==> src/rtl/apb_cmd_master.sv <==
// apb_cmd_master: buffers read/write commands and runs each one as a zero-wait APB SETUP/ACCESS transfer
// Ports: clk, reset (async active-low); cmd_valid/cmd_ready/cmd_write/cmd_addr/cmd_wdata command input;
//        rsp_valid/rsp_rdata one-cycle read response; fifo_count/busy status;
//        addr/w_data/r_data/selx/enable/write/read drive and sample the APB_int bus.
module apb_cmd_master #(
    parameter int DEPTH  = 4,
    parameter int ADDR_W = 32
) (
    input  logic                       clk,
    input  logic                       reset,
    input  logic                       cmd_valid,
    output logic                       cmd_ready,
    input  logic                       cmd_write,
    input  logic [ADDR_W-1:0]          cmd_addr,
    input  logic [7:0]                 cmd_wdata,
    output logic                       rsp_valid,
    output logic [7:0]                 rsp_rdata,
    output logic [$clog2(DEPTH+1)-1:0] fifo_count,
    output logic                       busy,
    output logic [ADDR_W-1:0]          addr,
    output logic [7:0]                 w_data,
    input  logic [7:0]                 r_data,
    output logic                       selx,
    output logic                       enable,
    output logic                       write,
    output logic                       read
);
    localparam int PW = $clog2(DEPTH);
    localparam int CW = $clog2(DEPTH + 1);
    typedef enum logic [1:0] {IDLE, SETUP, ACCESS} state_t;
    state_t state, state_nx;
    logic [ADDR_W-1:0] mem_addr [DEPTH];
    logic [7:0] mem_wdata [DEPTH];
    logic mem_write [DEPTH];
    logic [PW-1:0] wp, rp;
    logic push, pop;
    // No push-through on full: ready comes only from the registered count.
    assign cmd_ready = fifo_count < CW'(DEPTH);
    assign push = cmd_valid && cmd_ready;
    assign busy = (state != IDLE) || (fifo_count != '0);
    always_comb begin
        state_nx = (state == SETUP) ? ACCESS : ((fifo_count != '0) ? SETUP : IDLE);
        pop = (state_nx == SETUP);
    end
    always_ff @(posedge clk) begin
        if (push) begin
            mem_addr[wp] <= cmd_addr;
            mem_wdata[wp] <= cmd_wdata;
            mem_write[wp] <= cmd_write;
        end
    end
    always_ff @(posedge clk or negedge reset) begin
        if (!reset) begin
            state <= IDLE;
            wp <= '0;
            rp <= '0;
            fifo_count <= '0;
            selx <= 1'b0;
            enable <= 1'b0;
            write <= 1'b0;
            read <= 1'b0;
            addr <= '0;
            w_data <= '0;
            rsp_valid <= 1'b0;
            rsp_rdata <= '0;
        end else begin
            state <= state_nx;
            if (push) wp <= wp + PW'(1);
            if (pop) rp <= rp + PW'(1);
            fifo_count <= fifo_count + CW'(push) - CW'(pop);
            // Bus outputs are registered from the next state, so they are valid for the whole phase.
            if (state_nx == SETUP) begin
                selx <= 1'b1;
                enable <= 1'b0;
                addr <= mem_addr[rp];
                w_data <= mem_write[rp] ? mem_wdata[rp] : 8'h00;
                write <= mem_write[rp];
                read <= !mem_write[rp];
            end else if (state_nx == ACCESS) begin
                enable <= 1'b1;
            end else begin
                selx <= 1'b0;
                enable <= 1'b0;
                write <= 1'b0;
                read <= 1'b0;
            end
            rsp_valid <= (state == ACCESS) && read;
            if ((state == ACCESS) && read) rsp_rdata <= r_data;
        end
    end
endmodule

==> config.mk <==
export PLATFORM = asap7
export DESIGN_NAME = apb_cmd_master
export DESIGN_NICKNAME = d
export VERILOG_FILES = /design/src/rtl/apb_cmd_master.sv
export SDC_FILE = /design/constraint.sdc
export NUM_CORES = 1
export LEC_CHECK = 0
export BUFFER_PORTS_ARGS = -buffer_cell BUFx4_ASAP7_75t_R
export CAP_MARGIN = 20
export CORE_ASPECT_RATIO = 0.9
export CORE_MARGIN = 1.2
export CORE_UTILIZATION = 50
export CORNER = TC
export CTS_CLUSTER_DIAMETER = 40
export DETAILED_ROUTE_END_ITERATION = 6
export GPL_ROUTABILITY_DRIVEN = 1
export MAX_ROUTING_LAYER = M5
export PLACE_DENSITY_LB_ADDON = 0.12
export SETUP_SLACK_MARGIN = 5.0
export SLEW_MARGIN = 5
export SYNTH_ARGS = -nofsm -noshare
export SYNTH_HDL_FRONTEND = slang
export SYNTH_SLANG_ARGS = --single-unit
==> constraint.sdc <==
# times in ps, capacitances in fF
create_clock -name clk -period 370 [get_ports clk]
set_clock_uncertainty 10 [all_clocks]
set_input_delay 18.5 -clock clk [delete_from_list [all_inputs] [get_ports clk]]
set_output_delay 18.5 -clock clk [all_outputs]
set_load 0.5 [all_outputs]
== After elaboration in Yosys (flattened, before gate mapping) ==
Memory sizes are Yosys's and may differ from the RTL's. A register that Yosys moved wholly into a read port is not among the register bits.
Index checks and enable logic that the tools add are counted.

* Add/subtract/negate cells: 4
* Order comparisons: 1
* Equal/unequal tests: 5
* Mux-type cells: 11
* Reductions and logical operators: 7

{| class="wikitable"
|+ Operators with widths
! operator !! number
|-
| 1-bit 2-to-1 mux || 9
|-
| 8-bit 2-to-1 mux || 1
|-
| 2-bit by 1-bit adder with 2-bit output (second input constant) || 2
|-
| 2-bit by 1-bit equality test with 1-bit output (second input constant) || 2
|-
| 2-bit equality test (second input constant) || 2
|-
| 3-bit by 1-bit adder with 3-bit output || 1
|-
| 3-bit less-than comparator (second input constant) || 1
|-
| 3-bit nonzero test || 1
|-
| 3-bit by 1-bit subtractor with 3-bit output || 1
|-
| 1-bit logical AND || 2
|-
| 1-bit logical NOT || 2
|-
| 2-bit 2-to-1 mux || 1
|-
| 2-bit inequality test (second input constant) || 1
|-
| 2-bit nonzero test || 1
|-
| 1-bit logical OR || 1
|}

* Bits in registers: 30
* Memory bits (writable): 164
* Input port bits: 52
* Output and inout bits: 58
* Word-level logic and storage cells: 42
* Memories kept: 3

{| class="wikitable"
|+ Memory list
! memory !! words !! width !! read ports !! clocked after memory_dff !! wr ports !! RTL line !! text
|-
| mem_addr || 4 || 32 || 1 || 1 || 1 || 32 || <nowiki>logic [ADDR_W-1:0] mem_addr [DEPTH];</nowiki>
|-
| mem_wdata || 4 || 8 || 1 || 0 || 1 || 33 || <nowiki>logic [7:0] mem_wdata [DEPTH];</nowiki>
|-
| mem_write || 4 || 1 || 1 || 0 || 1 || 34 || <nowiki>logic mem_write [DEPTH];</nowiki>
|}

== Longest topological paths before layout ==
Gate-level depths: netlist of the first run.

* Depth in word-level cells: 6
* Depth in mapped cells: 9

== Worst setup path before layout of the first run ==
OpenSTA, ideal clock, no wires.

* Kind: reg-to-reg
* Start point: reg fifo_count[2]
* End point: reg fifo_count[2]
* Setup time: 18.8 ps
* Data arrival time: 289.5 ps
* Data required time: 341.2 ps
* Slack: 51.8 ps
* Stages on the path, launching flop included: 10
* Path buffers: 2
* Cell sequence: DFFASRHQNx1 > AND3x1 > AO21x2 > INVx1 > BUFx3 > BUFx3 > NAND2x1 > FAx1 > MAJx2 > INVx1

* Longest elaborated chain between the ends: 5
* Elaborated cells on any way between the ends: 8
* Those cells by class: add/sub (2); order compare (1); eq/ne (1); mux (2); reduce/logical (2)

{| class="wikitable"
|+ Ends and longest elaborated chain
! what !! RTL line !! text
|-
| from (decl) || 18 || <nowiki>output logic [$clog2(DEPTH+1)-1:0] fifo_count,</nowiki>
|-
| from (signal assigned) || 70 || <nowiki>fifo_count <= fifo_count + CW'(push) - CW'(pop);</nowiki>
|-
| 3-bit nonzero test || 42 || <nowiki>state_nx = (state == SETUP) ? ACCESS : ((fifo_count != '0) ? SETUP : IDLE);</nowiki>
|-
| 1-bit 2-to-1 mux || 42 ||
|-
| 2-bit 2-to-1 mux || 42 ||
|-
| 2-bit by 1-bit equality test with 1-bit output || 43 || <nowiki>pop = (state_nx == SETUP);</nowiki>
|-
| net pop || 36 || <nowiki>logic push, pop;</nowiki>
|-
| 3-bit by 1-bit subtractor with 3-bit output || 70 ||
|}

The timed path passes the listed nets, and every way through them passes these cells.
A chain may end at the register's enable or synchronous reset.

== Final worst setup path of the first run ==
* Start point: reg fifo_count[2]
* End point: mem mem_addr[1][11]

* Longest elaborated chain between the ends: 4

{| class="wikitable"
|+ Ends and longest elaborated chain
! what !! RTL line !! text
|-
| 3-bit less-than comparator || 38 || <nowiki>assign cmd_ready = fifo_count < CW'(DEPTH);</nowiki>
|-
| 1-bit logical AND || 39 || <nowiki>assign push = cmd_valid && cmd_ready;</nowiki>
|-
| 1-bit 2-to-1 mux || 46 || <nowiki>if (push) begin</nowiki>
|-
| 1-bit 2-to-1 mux (implied by the code) || 47 || <nowiki>mem_addr[wp] <= cmd_addr;</nowiki>
|-
| to (decl) || 32 ||
|}

Every way passes these cells.

==> impl_metrics.ini, run 1 <==
[timing]
setup_viol = 0
worst_pin_slew_ps = 167
fin_worst_hold_slack_ps = 7.17
slew_violations = 0
finalSetupTns_ps = 0
worst_rel_slew_slack = 0.478
final_period_minus_worst_setup_slack_ps = 320
maximum_operating_frequency_mhz = 3130
finalCritPeriodShare = 0.864
timing_hold_violations_final = 0
grt_setup_unrepaired = no

[placed_design]
dpl-instance-area_um2 = 156
dpl.hpwl_um = 1560
buffer_ports.inserted = 109
globalplace.congestion = 0.556

[critical_path]
rr_endpoint = mem_addr[1][11]$_DFFE_PP_
crit_type = reg -> reg
crit_path_max_incr_delay_ps = 84
crit_slowest_cell = DFFASRHQNx1_ASAP7_75t_R
req_time_crit_path_ps = 440
worst_setup_path_endpoint = mem_addr[1][11]$_DFFE_PP_
worst_path_fanout_max = 70
cp_cell_sequence = NAND2x1 -> OR3x1 -> BUFx6f -> NAND2x1 -> OA21x2
crit_path_launch = fifo_count[2]$_DFF_PN0_
worst-r2r-setup-slack_ps = 50
capturing_element_type_of_the_critical_path = flop
cp_data_arrival_time_ps = 390
crit_top_cell = NAND2x1_ASAP7_75t_R
timing.rr.start = fifo_count[2]$_DFF_PN0_
timing.reg2reg.worst_path_depth = 5
critPathLaunchType = flop

[layout]
diodes = 0
layout_common_cells = BUFx2_ASAP7_75t_R, DFFHQNx1_ASAP7_75t_R, INVx1_ASAP7_75t_R, AO21x1_ASAP7_75t_R, NAND2x1_ASAP7_75t_R
drive_gt1_frac = 0.435
area_growth_from_synthesis_to_layout_pct = 26.9
most_frequent_standard_cell_in_the_layout_excluding_fill_and_tap_cells = BUFx2_ASAP7_75t_R
final_nets = 1507
finalCoreUtilization = 0.651
design_area_um2 = 181

[cts]
tritoncts.num_buffers = 27
clock-sinks = 225
clk-insertion-delay-late_ps = 98
tritoncts_clock_tree = built
cts_setup_buffers = 0
clock_tree.htree_level_count = 1
clkTransAtPathRegs_ps = 16
max-clock-path-buffers = 3
cts_hold_buf = 246
ctsRootBufferMaster = BUFx4_ASAP7_75t_R

[routing]
post-route-drc-count = 0
dr.first_iter.drc_count = 258
drtAntennaViolNets = 0
dr_total_vias = 10200
first_pass_iters = 4
detail_route.vias_per_cell = 6.45
totalWireLength_um = 2860
post_drt_wl_per_cell_um = 1.80

[synthesis]
netlist-cell-type-count = 27
synth_flop_cell = DFFHQNx1_ASAP7_75t_R
netlist_area_um2 = 143
synth-async-reset-ratio = 0.271
synthCells = 1064
synth_sequential_area_ratio = 0.497
synth-seq-cells = 225
ys.warnings.count = 1
postSynthAreaPerCell_um2 = 0.134

[power_and_ir_drop]
p_comb_frac = 0.454
worst_ir_drop_vdd_uv = 8530
power.share.sequential = 0.399
reported_leakage_power_uw = 0.145
power.net_switching_uw = 1240
switching_share = 0.315
share_clk_of_total_power = 0.147
power.total_uw = 3930
internal_power_uw = 2690
cellPowerDensity_mw_per_mm2 = 21700

[grt]
gr-usage-all-layers = 0.122
gr-total-overflow = 0
vias_in_the_first_global_route = 9643
grt_pass1_wl_um = 4670
grt_start_max_net_pins = 89

[die]
io-pin-count = 110
fp-row-count = 58
die_w_um = 20.2
floorplan.initialDensity = 0.513
die_height_um = 18.4
die_area_um2 = 372
core_outline_area_um2 = 278

[min_path]
worstHoldPathType = in -> reg
holdCritStartpoint = r_data[6]

[job]
drv_cap = 0

[status]
status = finished clean
## cell type report
| class | count | area (µm²) |
|---|---|---|
| tie | 61 | 2.67 |
| clock buffer | 48 | 6.66 |
| timing repair buffer | 374 | 31.1 |
| tap | 116 | 3.38 |
| fill | 1508 | 97.1 |
| multi-input combinational | 619 | 59.6 |
| clock inverter | 1 | 0.321 |
| inverter | 146 | 6.43 |
| sequential | 225 | 70.9 |
## kinds of logic (layout without fill, tap and decap cells)
kind of cell	count (synthesis)	in the layout	share of synthesized area
AOI/OAI and AO/OA	310	310	0.224
other	1	61	0.000306
and+or+nand+nor	302	302	0.186
adders and majority gates	2	2	0.00235
xor gates and xnor gates	5	5	0.00572
DFF	225	225	0.497
buffers and inverters	219	569	0.0850
## worst min-delay path by stage
stage	to	slack, ps	cells after the start
detailed placement	rsp_rdata[0]$_DFFE_PN0P_	41	2
floorplan	addr[0]$_DFFE_PN0P_	-13	0
global route	rsp_rdata[2]$_DFFE_PN0P_	2	6
finish	rsp_rdata[6]$_DFFE_PN0P_	7	6
CTS	addr[6]$_DFFE_PN0P_	0.03	6
global placement	rsp_rdata[0]$_DFFE_PN0P_	41	2
## state kept, by name, indices dropped and copies added (netlist names), 2 cells and up
| signal | count |
|---|---|
| rp | 2 |
| fifo_count | 3 |
| addr | 32 |
| mem_wdata | 32 |
| rsp_rdata | 8 |
| mem_write | 4 |
| w_data | 8 |
| mem_addr | 128 |
| wp | 2 |
## Yosys cell counts, drive strengths merged, types with 8 or more instances
library cell,count,area share
AND2,43,0.027
AO21,143,0.088
BUF,73,0.040
DFFASRHQN,61,0.16
DFFHQN,164,0.34
INV,146,0.045
NAND2,125,0.077
NOR2,92,0.056
OA21,76,0.054
OA211,80,0.065
OA221,8,0.013
OR3,34,0.021
## per-layer routing
metal | vias up | global-route usage | routed length, µm
M1 | 4160 | - | -
M2 | 5577 | 0.230 | 1200
M3 | 426 | 0.187 | 1340
M4 | 86 | 0.0180 | 225
M5 | 0 | 0.0199 | 90
M6 | 0 | - | 0
M7 | - | - | 0
## power groups by stage
stage / combinational, µW / clock, µW / sequential, µW
finish: 1780 / 579 / 1570
global route: 1890 / 609 / 1590
CTS: 1790 / 585 / 1570
detailed placement: 1650 / 0 / 1590
global placement: 1640 / 0 / 1590
floorplan: 1380 / 0 / 1570
## per-stage QoR
step | instances | setup WS, ps
floorplan | 1124 | 51.8
global placement | 1294 | 61.7
detailed placement | 1294 | 59.1
CTS | 1589 | 55.8
global route | 1590 | 45.2
finish | 1590 | 50.2
## critical path: cells and delay by family, from the launching register on
family                 cells  cell delay, ps
buffers and inverters      1              44
DFF                        1              84
and+or+nand+nor            3             107
AOI/OAI and AO/OA          1              26
(Power assumes the default switching activity.)
==> inputs of run 2 (changes only) <==
Clock period 370 ps to 295 ps, I/O delays scaled along.
==> impl_metrics.ini, run 2 (synthesis results as in run 1) <==
[timing]
final_period_minus_worst_setup_slack_ps = 282
slew_violations = 0
setup_viol = 0
timing_hold_violations_final = 0
finalSetupTns_ps = 0
worst_rel_slew_slack = 0.585
maximum_operating_frequency_mhz = 3540
worst_pin_slew_ps = 133
finalCritPeriodShare = 0.956
grt_setup_unrepaired = no

[cts]
max-clock-path-buffers = 3
tritoncts.num_buffers = 27
clkTransAtPathRegs_ps = 16
clock-sinks = 225
tritoncts_clock_tree = built
clock_tree.htree_level_count = 1
ctsRootBufferMaster = BUFx4_ASAP7_75t_R
clk-insertion-delay-late_ps = 97

[critical_path]
crit_type = reg -> reg
cp_data_arrival_time_ps = 353
worst_path_fanout_max = 24
timing.reg2reg.worst_path_depth = 6
capturing_element_type_of_the_critical_path = flop
crit_path_max_incr_delay_ps = 64
critPathLaunchType = flop
rr_endpoint = mem_wdata[1][0]$_DFFE_PP_
crit_slowest_cell = DFFASRHQNx1_ASAP7_75t_R
cp_cell_sequence = BUFx3 -> NAND2x1 -> OR3x1 -> BUFx3 -> NAND2x1 -> OA21x2
worst-r2r-setup-slack_ps = 13
req_time_crit_path_ps = 366
timing.rr.start = fifo_count[2]$_DFF_PN0_

[placed_design]
dpl.hpwl_um = 1670
dpl-instance-area_um2 = 158
dp.cells = 1305
buffer_ports.inserted = 109
globalplace.congestion = 0.557

[routing]
wl_m2_um = 1250
detail_route.vias_per_cell = 6.47
first_pass_iters = 4
post-route-drc-count = 0
drtAntennaViolNets = 0
dr.first_iter.drc_count = 228
totalWireLength_um = 2940
m3_length_um = 1360
dr_total_vias = 10500
route.m4.wl_um = 242
post_drt_wl_per_cell_um = 1.82

[layout]
finalCoreUtilization = 0.661
drive_gt1_frac = 0.446
most_frequent_standard_cell_in_the_layout_excluding_fill_and_tap_cells = BUFx2_ASAP7_75t_R
area_growth_from_synthesis_to_layout_pct = 28.8
final_nets = 1534
fillerInstances = 1519
largest_register_ff_count = 128
largest_registers = mem_addr x128, addr x32, mem_wdata x32
layout.cells.non_filler = 1617
design_area_um2 = 184
layout_common_cells = BUFx2_ASAP7_75t_R, DFFHQNx1_ASAP7_75t_R, INVx1_ASAP7_75t_R, AO21x1_ASAP7_75t_R, NAND2x1_ASAP7_75t_R
diodes = 0
registers.top_by_ff_count = mem_addr

[power_and_ir_drop]
cellPowerDensity_mw_per_mm2 = 27400
worst_ir_drop_vdd_uv = 8160
reported_leakage_power_uw = 0.149

[min_path]
worstHoldPathType = in -> reg
holdCritStartpoint = r_data[5]
worst_hold_path.num_cells = 6
whs_endpoint = rsp_rdata[5]$_DFFE_PN0P_

[die]
fp-row-count = 58
die_w_um = 20.2
die_height_um = 18.4
floorplan.initialDensity = 0.513
die_area_um2 = 372
io-pin-count = 110
core_outline_area_um2 = 278

[grt]
vias_in_the_first_global_route = 9765
grt_start_max_net_pins = 75
gr-usage-all-layers = 0.124
grt_pass1_wl_um = 4750
gr-total-overflow = 0

[job]
drv_cap = 0

[status]
status = finished clean
==> run 2: worst max-delay path, delay by kind of cell, from the launching register on <==
kind                   cells  cell delay, ps
and+or+nand+nor            3              88
buffers and inverters      2              67
DFF                        1              64
AOI/OAI and AO/OA          1              24
==> run 2: how the worst max path moves through the flow <==
stage / start / endpoint / cells past startpoint
after detailed placement: rp[0]$_DFFE_PN0P_ / w_data[0]$_DFFE_PN0P_ / 5
after global placement: rp[0]$_DFFE_PN0P_ / w_data[0]$_DFFE_PN0P_ / 5
after floorplan: fifo_count[2]$_DFF_PN0_ / fifo_count[2]$_DFF_PN0_ / 9
after CTS: fifo_count[2]$_DFF_PN0_ / busy / 4
after global routing: fifo_count[2]$_DFF_PN0_ / busy / 4
final: fifo_count[2]$_DFF_PN0_ / mem_wdata[1][0]$_DFFE_PP_ / 6
==> run 2: routing by layer <==
| metal | global-route usage | part of all wire | up-vias |
|---|---|---|---|
| M5 | 0.0186 | 0.028 | 0 |
| M3 | 0.190 | 0.46 | 480 |
| M4 | 0.0195 | 0.082 | 85 |
| M2 | 0.235 | 0.43 | 5684 |
| M7 | - | 0 | - |
| M1 | - | - | 4213 |
| M6 | - | 0 | 0 |
==> run 2: metrics by stage <==
step                worst slack, ps  hold WS (ps)  power (µW)
finish                         12.9          4.00        5030
global route                   5.56         0.247        5220
CTS                            12.7         0.329        5030
detailed placement             19.9          37.5        4110
global placement               22.9          37.1        4090
floorplan                      6.11         -16.4        3720
==> run 2: layout make-up <==
class	count	area [µm²]	share of cell area
clock buffers	48	6.90	0.0375
well taps	116	3.38	0.0184
inverters	146	6.43	0.0350
tie cells	61	2.67	0.0145
multi-input cells	619	59.7	0.325
repair buffers	401	33.8	0.184
flip-flops and latches	225	70.9	0.386
clock inverters	1	0.0729	0.000397
==> run 2: what timing repair did <==
| item | 4_1_cts | 5_1_grt |
|---|---|---|
| endpoints found under the setup margin | 0 | 8 |
| setup buffers | 0 | 2 |
| hold endpoints to repair | 237 | 6 |
| hold buffers | 256 | 5 |
==> run 2: report_power, final <==
group	total, µW	switching, µW	internal (µW)
registers	1960	267	1700
clock network	744	317	427
logic	2320	994	1330
==> inputs of run 3 (changes only) <==
Clock period 295 ps to 360 ps, I/O delays scaled along.
==> impl_metrics.ini, run 3 (synthesis results as in run 1) <==
[status]
status = finished clean

[power_and_ir_drop]
power.net_switching_uw = 1280
p_comb_frac = 0.452
reported_leakage_power_uw = 0.145
power.total_uw = 4060
internal_power_uw = 2780
share_clk_of_total_power = 0.150
cellPowerDensity_mw_per_mm2 = 22400
worst_ir_drop_vdd_uv = 7010
switching_share = 0.314
power.share.sequential = 0.397

[cts]
ctsRootBufferMaster = BUFx4_ASAP7_75t_R
tritoncts.num_buffers = 27
tritoncts_clock_tree = built
clk-insertion-delay-late_ps = 98
max-clock-path-buffers = 3
clock_tree.htree_level_count = 1
clkTransAtPathRegs_ps = 16
clock-sinks = 225

[critical_path]
crit_family = flip-flops
crit_path_max_incr_delay_ps = 86
critPathBufInv = 2
crit_type = reg -> reg
critPathLaunchType = flop
cp_cell_sequence = AND3x1 -> AO21x2 -> INVx2 -> BUFx6f -> AND2x2 -> XNOR2x1
timing.reg2reg.worst_path_depth = 6
critical_path_cell_count = 6
worst_path_fanout_max = 46
req_time_crit_path_ps = 425
capturing_element_type_of_the_critical_path = flop
crit_slowest_cell = DFFASRHQNx1_ASAP7_75t_R
cp_data_arrival_time_ps = 391

[grt]
grt_start_max_net_pins = 98
gr-total-overflow = 0
gr-usage-all-layers = 0.122
grt_pass1_wl_um = 4670
vias_in_the_first_global_route = 9487

[layout]
design_area_um2 = 181
diodes = 0
registers.top_by_ff_count = mem_addr
fillerInstances = 1462
largest_registers = mem_addr x128, addr x32, mem_wdata x32
drive_gt1_frac = 0.434
largest_register_ff_count = 128
most_frequent_standard_cell_in_the_layout_excluding_fill_and_tap_cells = BUFx2_ASAP7_75t_R
final_nets = 1505
layout_common_cells = BUFx2_ASAP7_75t_R, DFFHQNx1_ASAP7_75t_R, INVx1_ASAP7_75t_R, AO21x1_ASAP7_75t_R, NAND2x1_ASAP7_75t_R
area_growth_from_synthesis_to_layout_pct = 26.9

[timing]
grt_setup_unrepaired = no
finalSetupTns_ps = 0
worst_rel_slew_slack = 0.530
timing_hold_violations_final = 0
final_worst_setup_slack_ps = 33.5
final_period_minus_worst_setup_slack_ps = 326
fin_worst_hold_slack_ps = 7.03
maximum_operating_frequency_mhz = 3060
worst_pin_slew_ps = 150
slew_violations = 0
finalCritPeriodShare = 0.907
setup_viol = 0

[routing]
totalWireLength_um = 2910
dr.first_iter.drc_count = 239
drtAntennaViolNets = 0
post-route-drc-count = 0
post_drt_wl_per_cell_um = 1.83
dr_total_vias = 10200
first_pass_iters = 4
detail_route.vias_per_cell = 6.46

[placed_design]
globalplace.congestion = 0.555
dpl-instance-area_um2 = 156
detailedPlace.worstSlack_ps = 39.6
dpl.hpwl_um = 1600
buffer_ports.inserted = 109

[die]
die_height_um = 18.4
floorplan.initialDensity = 0.513
die_w_um = 20.2
fp-row-count = 58
die_area_um2 = 372
core_outline_area_um2 = 278
io-pin-count = 110

[job]
drv_cap = 0

[min_path]
worst_hold_path.num_cells = 6
worstHoldPathType = in -> reg
## run 3: power by group through the flow
stage | Clock [µW] | Sequential (µW) | Combinational [µW]
detailed placement | 0 | 1640 | 1700
floorplan | 0 | 1620 | 1420
finish | 610 | 1610 | 1840
global placement | 0 | 1630 | 1690
CTS | 616 | 1610 | 1840
global route | 642 | 1630 | 1940
## run 3: per-layer routing
metal  vias to the layer above  routed length (µm)  GRT usage
M1                        4154                   -          -
M2                        5576                1240      0.229
M3                         432                1360      0.190
M4                          86                 233     0.0201
M5                           0                  77     0.0168
M6                           0                   0          -
M7                           -                   0          -
## run 3: layout make-up
cell class	instances	area, µm²	area share
tie cells	61	2.67	0.0147
well taps	116	3.38	0.0187
repair buffers	372	31.1	0.172
inverters	146	6.43	0.0355
flip-flops and latches	225	70.9	0.392
clock buffers	47	6.88	0.0380
clock inverters	1	0.0729	0.000403
multi-input cells	619	59.6	0.329
## run 3: what timing repair did
action,4_1_cts,5_1_grt
hold buffers,247,0
setup buffers,0,0
setup endpoints to repair,0,0
hold endpoints to repair,237,0
## run 3: worst register-to-register path: stages, from the launching register on
cell and delay [ps]:
DFFASRHQNx1_ASAP7_75t_R 86, AND3x1_ASAP7_75t_R 34, AO21x2_ASAP7_75t_R 44, INVx2_ASAP7_75t_R 20, BUFx6f_ASAP7_75t_R 43, AND2x2_ASAP7_75t_R 44, XNOR2x1_ASAP7_75t_R 21
## run 3: through the flow
step                       util  instances
final                     0.651       1587
after global routing      0.651       1587
after CTS                 0.651       1587
after detailed placement  0.561       1292
after global placement    0.561       1292
after floorplan               -       1124
## run 3: final timing paths
check	start	end	slack (ps)
worst max-delay path	fifo_count[2]$_DFF_PN0_	rp[1]$_DFFE_PN0P_	34
worst min register to register	mem_addr[3][29]$_DFFE_PP_	mem_addr[3][29]$_DFFE_PP_	55
worst max register to register	fifo_count[2]$_DFF_PN0_	rp[1]$_DFFE_PN0P_	34
worst min-delay path	r_data[4]	rsp_rdata[4]$_DFFE_PN0P_	7
min in group asynchronous	reset	addr[21]$_DFFE_PN0P_	16
max in group asynchronous	reset	addr[6]$_DFFE_PN0P_	259
